===== src/rtl/demux_reg_array.sv =====
// Registered 1-to-CH demultiplexer: each output channel owns a one-entry
// holding register, filled from the single upstream port by sel.
module demux_reg_array #(
  parameter int SIZE      = 16,
  parameter int SEL_WIDTH = 2,
  localparam int CH       = 2**SEL_WIDTH
) (
  input  logic                 clk,
  input  logic                 reset,
  input  logic                 in_valid,
  output logic                 in_ready,
  input  logic [SEL_WIDTH-1:0] sel,
  input  logic [SIZE-1:0]      in_data,
  output logic [CH*SIZE-1:0]   out_data,
  output logic [CH-1:0]        out_valid,
  input  logic [CH-1:0]        out_ready,
  output logic [15:0]          xfer_count
);

  // Handshake: a word moves on any cycle where valid & ready are both high at
  // the rising edge; the sender holds word and valid stable until that cycle,
  // and ready never depends on anything except the target slot's state.
  logic          accept;
  logic [CH-1:0] load;
  logic [CH-1:0] pop;

  // The addressed slot can take a word if it is empty or being drained now.
  assign in_ready = ~out_valid[sel] | out_ready[sel];
  assign accept   = in_valid & in_ready;
  assign pop      = out_valid & out_ready;

  always_comb begin
    load = '0;
    if (accept) load[sel] = 1'b1;
  end

  always_ff @(posedge clk) begin
    if (reset) begin
      out_data   <= '0;
      out_valid  <= '0;
      xfer_count <= '0;
    end else begin
      for (int k = 0; k < CH; k++) begin
        if (load[k]) out_data[k*SIZE +: SIZE] <= in_data;
      end
      // Load wins over pop, so a drain-and-refill keeps the flag set.
      out_valid <= (out_valid & ~pop) | load;
      if (accept) xfer_count <= xfer_count + 16'd1;
    end
  end

endmodule


===== config.mk =====
export PLATFORM = asap7
export DESIGN_NAME = demux_reg_array
export DESIGN_NICKNAME = d
export VERILOG_FILES = /design/src/rtl/demux_reg_array.sv
export SDC_FILE = /design/constraint.sdc
export NUM_CORES = 1
export LEC_CHECK = 0
export BUFFER_PORTS_ARGS = -buffer_cell BUFx4_ASAP7_75t_R
export CAP_MARGIN = 10
export CORE_UTILIZATION = 57
export CORNER = BC
export DETAILED_ROUTE_END_ITERATION = 6
export PLACE_DENSITY_LB_ADDON = 0.25
export SYNTH_ARGS = -nofsm -noshare
export SYNTH_HDL_FRONTEND = slang
export SYNTH_SLANG_ARGS = --single-unit

===== constraint.sdc =====
# times in ps, capacitances in fF
create_clock -name clk -period 315 [get_ports clk]
set_clock_uncertainty 15 [all_clocks]
set_input_delay 31.5 -clock clk [delete_from_list [all_inputs] [get_ports clk]]
set_output_delay 31.5 -clock clk [all_outputs]
set_load 0.5 [all_outputs]

[Word level (Yosys, flattened, before mapping)]
Cells that the tools add are included.
Storage, ports and cells
  bits in registers: 84
  input port bits: 25
  output and inout bits: 85
  logic and storage cells: 24
Operators by class
  add/sub/neg operators: 1
  magnitude comparators: 2
  multiplexer cells: 7
  bitwise gates (word level): 7
  reductions and logical operators: 1
Operators by type and width (number)
  $add 16x1->16 const B: 1
  $and 4x4->4: 2
  $bmux 1 s2: 2
  $mux 4: 1
  $not 4->4: 1
  $or 4x4->4: 1
  $lt 2x3->1 const B: 1
  $mux 1: 3
  $demux 1 s2: 1
  $ge 2x1->1 const B: 1
  $and 1x1->1: 1
  $logic_and 1x1->1: 1
  $not 1->1: 1
  $or 1x1->1: 1

[Longest topological paths before layout]
Gate-level depths: netlist (run 1).
  depth after elaboration: 7
  mapped depth: 7

[Worst setup path after synthesis (run 1)]
OpenSTA, ideal clock, no wires.
  path kind: flip-flop to flip-flop
  start point: reg xfer_count[7]
  end point: reg xfer_count[14]
  library setup time: 15.1 ps
  arrival time: 192.4 ps
  required time: 284.9 ps
  slack: 92.6 ps
  cell stages (with the launch flop): 6
  path through: DFFHQNx1 OR5x1 OR5x1 AOI21x1 AND5x1 OA21x2
On the way
  cells in the longest elaborated chain, start to end: 1
Ends and longest elaborated chain
  start: declaration: line 17  | output logic [15:0] xfer_count
  start signal: assignment: line 48  | if (accept) xfer_count <= xfer_count + 16'd1;
  $add 16x1->16: line 48
Every way passes these cells.
A chain may end at the register's enable or synchronous reset.

[Worst setup path in the final report (run 1)]
  start point: reg out_valid[0]
  end point: out in_ready
On the way
  cells in the longest elaborated chain, start to end: 4
Ends and longest elaborated chain
  start: declaration: line 15  | output logic [CH-1:0] out_valid,
  start signal: assignment: line 47  | out_valid <= (out_valid & ~pop) | load;
  $bmux 1 s2: line 28  | assign in_ready = ~out_valid[sel] | out_ready[sel];
  $mux 1 (implied by the code): line 28
  $not 1->1: line 28
  $or 1x1->1: line 28
  end: declaration: line 11  | output logic in_ready,
Every way passes these cells. The select of a mux whose other input is x is not followed.

==> results of run 1 <==
## worst register-to-register path, delay by kind of cell, from the launching register on
family	cells	stage delay, ps
flip-flops	1	54
AND/OR/NAND/NOR	3	114
AO/OA/AOI/OAI	2	43
## sequential cells by signal (all words and copies together), names as in the netlist
register,cells
out_data,64
xfer_count,16
out_valid,4
## worst max-delay path by stage
stage / from / endpoint / cells past startpoint
3_5_place_dp: xfer_count[4]$_SDFFE_PP0P_ / xfer_count[14]$_SDFFE_PP0P_ / 5
2_1_floorplan: xfer_count[7]$_SDFFE_PP0P_ / xfer_count[14]$_SDFFE_PP0P_ / 5
5_1_grt: out_valid[0]$_SDFF_PP0_ / in_ready / 5
6_report: out_valid[0]$_SDFF_PP0_ / in_ready / 5
4_1_cts: out_valid[3]$_SDFF_PP0_ / in_ready / 5
3_3_place_gp: xfer_count[4]$_SDFFE_PP0P_ / xfer_count[14]$_SDFFE_PP0P_ / 5
## metrics by stage
step | instances | setup WS [ps] | power (mW) | utilization [%] | hold slack, ps
floorplan | 404 | 92.6 | 0.517 | - | 11.2
global placement | 562 | 86.5 | 0.567 | 73.0 | 23.7
detailed placement | 562 | 83.9 | 0.568 | 73.0 | 24.6
CTS | 602 | 60.4 | 0.782 | 76.6 | 0.441
global route | 602 | 51.1 | 0.799 | 76.6 | 0.0228
finish | 602 | 60.1 | 0.779 | 76.6 | 1.66
## power by group through the flow
stage / Clock [mW] / Sequential, mW / Combinational, mW
floorplan: 0 / 0.451 / 0.0657
global placement: 0 / 0.452 / 0.115
detailed placement: 0 / 0.452 / 0.116
CTS: 0.222 / 0.437 / 0.123
global route: 0.233 / 0.438 / 0.129
finish: 0.220 / 0.437 / 0.122
## kinds of logic (layout without fill, tap and decap cells)
family                    Yosys count  in the layout  synth area share, %
AOI/OAI and AO/OA                  98             98                 22.1
xor gates and xnor gates            1              1                0.311
buffers and inverters             113            243                 11.0
DFF                                84             84                 47.6
and+or+nand+nor                   108            108                 19.0
## layout by cell type, fill, tap and decap left out
| master | Yosys | routed |
|---|---|---|
| OR5x1 | 3 | 3 |
| AOI211x1 | 1 | 1 |
| BUFx2 | 24 | 34 |
| AO211x2 | 2 | 2 |
| OR4x2 | 1 | 1 |
| OAI21x1 | 5 | 5 |
| AOI21x1 | 6 | 6 |
| OA211x2 | 67 | 67 |
| AO21x1 | 6 | 6 |
| AND2x2 | 3 | 3 |
| INVx3 | 0 | 3 |
| OA21x2 | 11 | 11 |
| BUFx4f | 0 | 2 |
| XNOR2x2 | 1 | 1 |
| NOR2x1 | 9 | 9 |
| NAND2x1 | 66 | 66 |
| OR2x2 | 1 | 1 |
| OR3x1 | 9 | 9 |
| NOR3x1 | 2 | 2 |
| OR4x1 | 3 | 3 |
| INVx1 | 87 | 87 |
| AND3x1 | 10 | 10 |
| DFFHQNx1 | 84 | 84 |
| BUFx3 | 0 | 5 |
| INVx2 | 2 | 2 |
| AND5x1 | 1 | 1 |
| BUFx12 | 0 | 1 |
| BUFx4 | 0 | 109 |
## layout make-up
cell class	instances	area [um2]	share of cell area [%]
repair buffers	138	13.3	20.0
inverters	89	3.92	5.90
multi-input cells	207	21.3	32.1
flip-flops and latches	84	24.5	36.9
clock inverters	3	0.219	0.329
well taps	68	1.98	2.98
clock buffers	13	1.20	1.80
## repair_timing
item,in CTS,in global routing
setup endpoints to repair,0,0
hold buffers,24,0
hold endpoints to repair,72,0
resized for setup,0,0
## routing by layer
metal  share of wire (%)  track usage, %
M7                     0               0
M6                     0               0
M5                   5.0            3.62
M4                    11            3.95
M3                    48            18.4
M2                    36            20.2
==> impl_metrics.tcl, run 1 <==
set metrics [dict create \
    synth_area_leaders "DFFHQNx1, OA211x2, NAND2x1" \
    gp_congestion 0.555 \
    finalCriticalPeriod_ps 255 \
    slowest_delay_ps 49 \
    drt.antenna.violating_nets 0 \
    cts_sinks 84 \
    wl_m4_um 112 \
    via_per_inst 6.43 \
    cp_max_fo 12 \
    p_leak_nw 41.7 \
    syn-instance-count 404 \
    grt_overflow 0 \
    port-buffer-count 109 \
    power_density_mw_per_mm2 11700 \
    clock_latency_ps 48 \
    initial_utilization_pct 59.4 \
    fill_cells 417 \
    cp-end-kind "primary output" \
    r2r_start "xfer_count[4]$_SDFFE_PP0P_" \
    ir_worst_vdd_v 0.00354 \
    maxSlewViolCount 0 \
    yosysUniqueCellTypes 23 \
    synth_warnings 1 \
    ys.flop_type "DFFHQNx1" \
    async_reset_ff_share_pct 0 \
    cp-start-kind "flip-flop" \
    cp_cell_sequence "NOR3x1 -> AO211x2 -> AND2x2 -> INVx2 -> BUFx4" \
    wl_um 1000 \
    power.internal_mw 0.582 \
    clk_path_buf_depth 2 \
    critical_path_required_ps 269 \
    wl_m2_um 362 \
    critPathKind "flip-flop to primary output" \
    m3WireLength_um 476 \
    cts_htree_levels 3 \
    drt_iter0_markers 95 \
    grt_pass1_vias 3906 \
    grt_max_degree 82 \
    core_area_um2 86.8 \
    area_growth_pct 29.0 \
    post-route-period-util_pct 80.9 \
    setup_violations 0 \
    cts_root_buf "BUFx2" \
    cp.buffers_inverters 2 \
    cpLargestDelayFamily "flip-flops" \
    worst_hold_startpoint "reset" \
    final_area_um2 66.5 \
    clk_pin_slew_worst_paths_ps 29 \
    dp_hpwl_um 698 \
    status "finished clean" \
    globalRouteTotalUtil_pct 9.40 \
    critPathArrivalTime_ps 208 \
    ios 110 \
    synth_top_area_cell "DFFHQNx1" \
    fin_nets 554 \
    timing.rr.end "xfer_count[14]$_SDFFE_PP0P_" \
    regToRegSetupSlack_ps 84 \
    tightest_slew_ps 131 \
    syn-num-nets 429 \
    vias 3869 \
    critPathSlowestCell "DFFHQNx1" \
    power_switching_share_pct 25.4 \
    max-cap-violations 0 \
    min_to "xfer_count[8]$_SDFFE_PP0P_" \
    p_comb_share_pct 15.7 \
    firstDrtPassIters 4 \
    numCtsBuffers 9 \
    die_x_um 11.5 \
    synth_area_per_cell_um2 0.127 \
    yosys.area.top_type_share_pct 47.6 \
    grt_setup_unrepaired "false" \
    slew_headroom_pct 58.9 \
    synth_seq_cells 84 \
    die_area_um2 132 \
    drc 0 \
    cts_tree "done" \
    wire_per_inst_um 1.66 \
    netlist_area_um2 51.5 \
    rows 34 \
    cts_setup_buffers 0 \
    ys_top_cells_by_count "INVx1, DFFHQNx1, OA211x2" \
    hold_depth 4 \
    fmax_mhz 3920 \
    placed_area_um2 63.3 \
    clock_power_share_pct 28.2 \
    die_h_um 11.5 \
    hp-class "input port to flip-flop" \
    p_sw_mw 0.198 \
    hold_viol 0 \
    worst-r2r-cell-count 5 \
    seqPwrFrac_pct 56.1 \
    drive_gt1_share_pct 45.3 \
    seq_area_frac_synth_pct 47.6 \
    synthMostInstantiatedCell "INVx1" \
    n_antenna_cell 0 \
    setup_tns_ps 0 \
    grt_pass1_wl_um 1680 \
]
Note: power is estimated with default switching activity, not from simulation.
==> run 2: changes to the inputs <==
Settings changed: CORE_UTILIZATION 57 to 48.
Clock period 315 ps to 222 ps, I/O delays scaled along.
==> run 2 against run 1 <==
- cell count up 8.3%
- global-route usage down 0.61 points
- first-iteration DRC count up 25%
- sequential share of layout area down 2.1 points
- hold slack better by 2.8 ps
- setup slack worse by 55 ps
- total power up 50%
- utilization down 9.9 points
- via count up 5.1%
- die area up 15%
- combinational power up 53%
- clock power up 66%
- critical endpoint unchanged
==> impl_metrics.tcl, run 2 (synthesized netlist as in run 1, its figures left out) <==
set metrics [dict create \
    via_per_inst 6.24 \
    placed_area_um2 64.7 \
    critPathSlowestCell "DFFHQNx1" \
    gp_congestion 0.564 \
    port-buffer-count 109 \
    clk_path_buf_depth 2 \
    ir_worst_vdd_v 0.00832 \
    grtUsagem4_pct 3.47 \
    wire_per_inst_um 1.64 \
    hold_viol 0 \
    wl_m4_um 104 \
    slew_headroom_pct 75.4 \
    busiest_layer "M2" \
    ios 110 \
    setup_violations 0 \
    grt_setup_unrepaired "true" \
    firstDrtPassIters 3 \
    cp-end-kind "primary output" \
    rows 38 \
    cp-start-kind "flip-flop" \
    status "finished clean" \
    max-cap-violations 0 \
    numCtsBuffers 9 \
    largestRegisters "out_data x64, xfer_count x16, out_valid x4" \
    cp_max_fo 8 \
    cp_cell_sequence "NOR3x1 -> AO211x2 -> AND2x4 -> INVx3 -> BUFx4" \
    cts_sinks 84 \
    cts_htree_levels 3 \
    critPathArrivalTime_ps 179 \
    multi_input_area_um2 21.4 \
    tightest_slew_ps 78.8 \
    slowest_delay_ps 51 \
    die_area_um2 153 \
    initial_utilization_pct 48.7 \
    regMostFlops "out_data" \
    hold_depth 4 \
    clk_pin_slew_worst_paths_ps 28 \
    regArea_um2 24.5 \
    pre_cts_slack_ps 3.89 \
    setup_ws_ps 5.44 \
    fin_nets 596 \
    final_common_cell "BUFx4" \
    clock_latency_ps 47 \
    globalRouteTotalUtil_pct 8.79 \
    grt_pass1_wl_um 1770 \
    dp_hpwl_um 753 \
    cpLargestDelayFamily "flip-flops" \
    critPathKind "flip-flop to primary output" \
    drc 0 \
    m3WireLength_um 492 \
    drive_gt1_share_pct 49.3 \
    regToRegSetupSlack_ps 7 \
    grt_max_degree 50 \
    fmax_mhz 4620 \
    die_x_um 12.4 \
    grt_pass1_vias 3909 \
    die_h_um 12.4 \
    use_m3_pct 16.7 \
    wl_m2_um 418 \
    wl_um 1070 \
    finalCriticalPeriod_ps 217 \
    power_density_mw_per_mm2 16600 \
    m2_usage_pct 19.2 \
    most-common-layout-cells "BUFx4, INVx1, DFFHQNx1" \
    cp.buffers_inverters 2 \
    post-route-period-util_pct 97.5 \
    drt_iter0_markers 119 \
    core_area_um2 106 \
    critical_path_required_ps 185 \
    final_area_um2 70.6 \
    cts_tree "done" \
    vias 4066 \
    worst-r2r-cell-count 5 \
    area_growth_pct 37.0 \
    cp.depth 5 \
    n_antenna_cell 0 \
    fill_cells 588 \
    whs_ps 4.49 \
    p_leak_nw 45.9 \
    grt_overflow 0 \
    hp-class "input port to flip-flop" \
    cts_root_buf "BUFx2" \
    maxSlewViolCount 0 \
    drt.antenna.violating_nets 0 \
    largest_register_ffs 64 \
]
## run 2: cell type report
| class | count | area share (%) |
|---|---|---|
| flip-flops and latches | 84 | 34.7 |
| well taps | 76 | 3.14 |
| inverters | 89 | 5.58 |
| clock inverters | 2 | 0.207 |
| repair buffers | 180 | 23.8 |
| clock buffers | 14 | 2.25 |
| multi-input cells | 207 | 30.3 |
## run 2: metrics by stage
stage	TNS, ps	std cells	total power, mW	utilization [%]
after floorplan	-0.294	404	0.733	-
after global placement	0	581	0.807	61.1
after detailed placement	0	581	0.808	61.1
after CTS	0	649	1.18	66.4
after global routing	-2.87	652	1.20	66.7
final	0	652	1.17	66.7
## run 2: path summary, 6_finish.rpt
check,end,start
max,in_ready,out_valid[2]$_SDFF_PP0_
min,xfer_count[0]$_SDFFE_PP0P_,in_valid
max reg2reg,xfer_count[14]$_SDFFE_PP0P_,xfer_count[8]$_SDFFE_PP0P_
min reg2reg,xfer_count[8]$_SDFFE_PP0P_,xfer_count[8]$_SDFFE_PP0P_
## run 2: timing repair
item                                   CTS  global route
hold buffers                            50             0
setup endpoints to repair                1             2
endpoints found under the hold margin   72             0
gates resized for setup                  2             0
pin swaps                                1             1
setup buffers                            2             3
## run 2: tightest hold or removal path, cell delays in order
cell and delay (ps):
BUFx2 10, BUFx4 20, AO21x1 16, AND3x1 12
## run 2: routing by layer
metal  part of all wire, %  up-vias
M1                       -     1645
M2                      39     2104
M3                      46      243
M4                     9.7       74
M5                     5.1        0
M6                       0        0
M7                       0        -
## run 2: where the power goes
part	leakage, nW	switching [mW]	total (mW)	internal [mW]
sequential	13.7	0.0190	0.620	0.601
combinational	30.8	0.0728	0.187	0.114
clock	1.35	0.193	0.365	0.172
==> run 3: changes to the inputs <==
Settings changed: CORE_UTILIZATION 48 to 57.
Clock period 222 ps to 250 ps, I/O delays scaled along.
==> run 3 against run 2 <==
- global-route usage rose by 1.1 points
- cell count down 2.9%
- die area is 13% lower
- clock power increased by 7.1%
- largest power group unchanged
==> impl_metrics.tcl, run 3 (synthesized netlist as in run 1, its figures left out) <==
set metrics [dict create \
    status "finished clean" \
    numCtsBuffers 9 \
    post-route-period-util_pct 95.1 \
    grt_pass1_wl_um 1760 \
    setup_tns_ps 0 \
    tightest_slew_ps 85.6 \
    p_leak_nw 44.8 \
    worst_hold_startpoint "out_ready[1]" \
    finalCriticalPeriod_ps 238 \
    gp_congestion 0.583 \
    grt_setup_unrepaired "false" \
    drive_gt1_share_pct 48.3 \
    largestRegisters "out_data x64, xfer_count x16, out_valid x4" \
    clock_power_share_pct 35.3 \
    seqPwrFrac_pct 49.8 \
    die_h_um 11.5 \
    clock_latency_ps 47 \
    maxSlewViolCount 0 \
    wl_um 1070 \
    firstDrtPassIters 4 \
    critPathKind "flip-flop to primary output" \
    regToRegSetupSlack_ps 23 \
    slew_headroom_pct 73.2 \
    grt_max_degree 38 \
    regMostFlops "out_data" \
    p_comb_share_pct 14.9 \
    cp-end-kind "primary output" \
    hold_viol 0 \
    dp_hpwl_um 738 \
    most-common-layout-cells "BUFx4, INVx1, DFFHQNx1" \
    n_antenna_cell 0 \
    power.internal_mw 0.850 \
    clk_pin_slew_worst_paths_ps 29 \
    r2r_start "xfer_count[8]$_SDFFE_PP0P_" \
    critical_path_required_ps 210 \
    die_area_um2 132 \
    cts_sinks 84 \
    drt.antenna.violating_nets 0 \
    critPathArrivalTime_ps 198 \
    initial_utilization_pct 59.4 \
    core_area_um2 86.8 \
    fin_nets 585 \
    hp-class "input port to flip-flop" \
    power_switching_share_pct 23.2 \
    port-buffer-count 109 \
    ir_worst_vdd_v 0.00550 \
    cp-start-kind "flip-flop" \
    vias 4020 \
    via_per_inst 6.35 \
    final_common_cell "BUFx4" \
    drc 0 \
    max-cap-violations 0 \
    timing.rr.end "xfer_count[14]$_SDFFE_PP0P_" \
    cts_setup_buffers 0 \
    rows 34 \
    largest_register_ffs 64 \
    drt_iter0_markers 92 \
    placed_area_um2 63.9 \
    hold_depth 4 \
    power_density_mw_per_mm2 15900 \
    fmax_mhz 4210 \
    grt_overflow 0 \
    cts_tree "done" \
    utilization_pct 80.5 \
    p_sw_mw 0.257 \
    area_growth_pct 35.5 \
    setup_violations 0 \
    worst-r2r-cell-count 5 \
    grt_pass1_vias 3899 \
    cp_max_fo 12 \
    p_total_mw 1.11 \
    final_area_um2 69.8 \
    ios 110 \
    cts_root_buf "BUFx2" \
    die_x_um 11.5 \
    whs_ps 2.83 \
    wire_per_inst_um 1.68 \
    clk_path_buf_depth 2 \
    cts_htree_levels 3 \
    globalRouteTotalUtil_pct 9.87 \
    min_to "out_valid[1]$_SDFF_PP0_" \
]
[run 3: changes by cell type in the layout (fill, tap and decap cells not counted), sizes merged]
cell	before	now
BUF	194	185
INV	91	89
[run 3: worst max path at each step]
stage               slack (ps)                  startpoint                          end
global placement            25  xfer_count[8]$_SDFFE_PP0P_  xfer_count[14]$_SDFFE_PP0P_
global route                 4     out_valid[3]$_SDFF_PP0_                     in_ready
CTS                         13     out_valid[3]$_SDFF_PP0_                     in_ready
detailed placement          21  xfer_count[8]$_SDFFE_PP0P_  xfer_count[14]$_SDFFE_PP0P_
floorplan                   28  xfer_count[7]$_SDFFE_PP0P_  xfer_count[14]$_SDFFE_PP0P_
finish                      12     out_valid[3]$_SDFF_PP0_                     in_ready
[run 3: through the flow]
stage                     std cells  worst slack [ps]
after floorplan                 404              27.6
after global placement          567              24.9
after detailed placement        567              21.2
after CTS                       633              12.7
after global routing            633              4.15
final                           633              12.3
[run 3: what timing repair did]
action | 4_1_cts | 5_1_grt
gates resized for setup | 1 | 0
hold buffers | 50 | 0
endpoints found under the hold margin | 72 | 0
setup endpoints to repair | 1 | 0
[run 3: power by group through the flow]
stage	Sequential, mW	Combinational (mW)	Clock, mW
after floorplan	0.568	0.0828	0
after global placement	0.570	0.147	0
after detailed placement	0.570	0.148	0
after CTS	0.550	0.165	0.391
after global routing	0.552	0.173	0.404
final	0.551	0.165	0.391
[run 3: layer usage]
layer	part of all wire (%)	GRT usage (%)	wire length, um	vias to the layer above
M1	-	-	-	1623
M2	38	22.1	403	2066
M3	47	18.9	497	265
M4	11	3.77	112	66
M5	4.8	3.86	51	0
M6	0	0	0	0
M7	0	0	0	-
[run 3: layout make-up]
type                    instances  area (um2)
clock buffers                  16        2.19
flip-flops and latches         84        24.5
multi-input cells             207        21.4
fillers                       401        17.0
inverters                      89        3.92
well taps                      68        1.98
repair buffers                169        15.8
[run 3: critical path, stage by stage, from the launching register on]
cell and delay [ps]:
DFFHQNx1 44, NOR2x1 16, AO211x2 27, AND2x4 23, INVx2 16, BUFx4 23
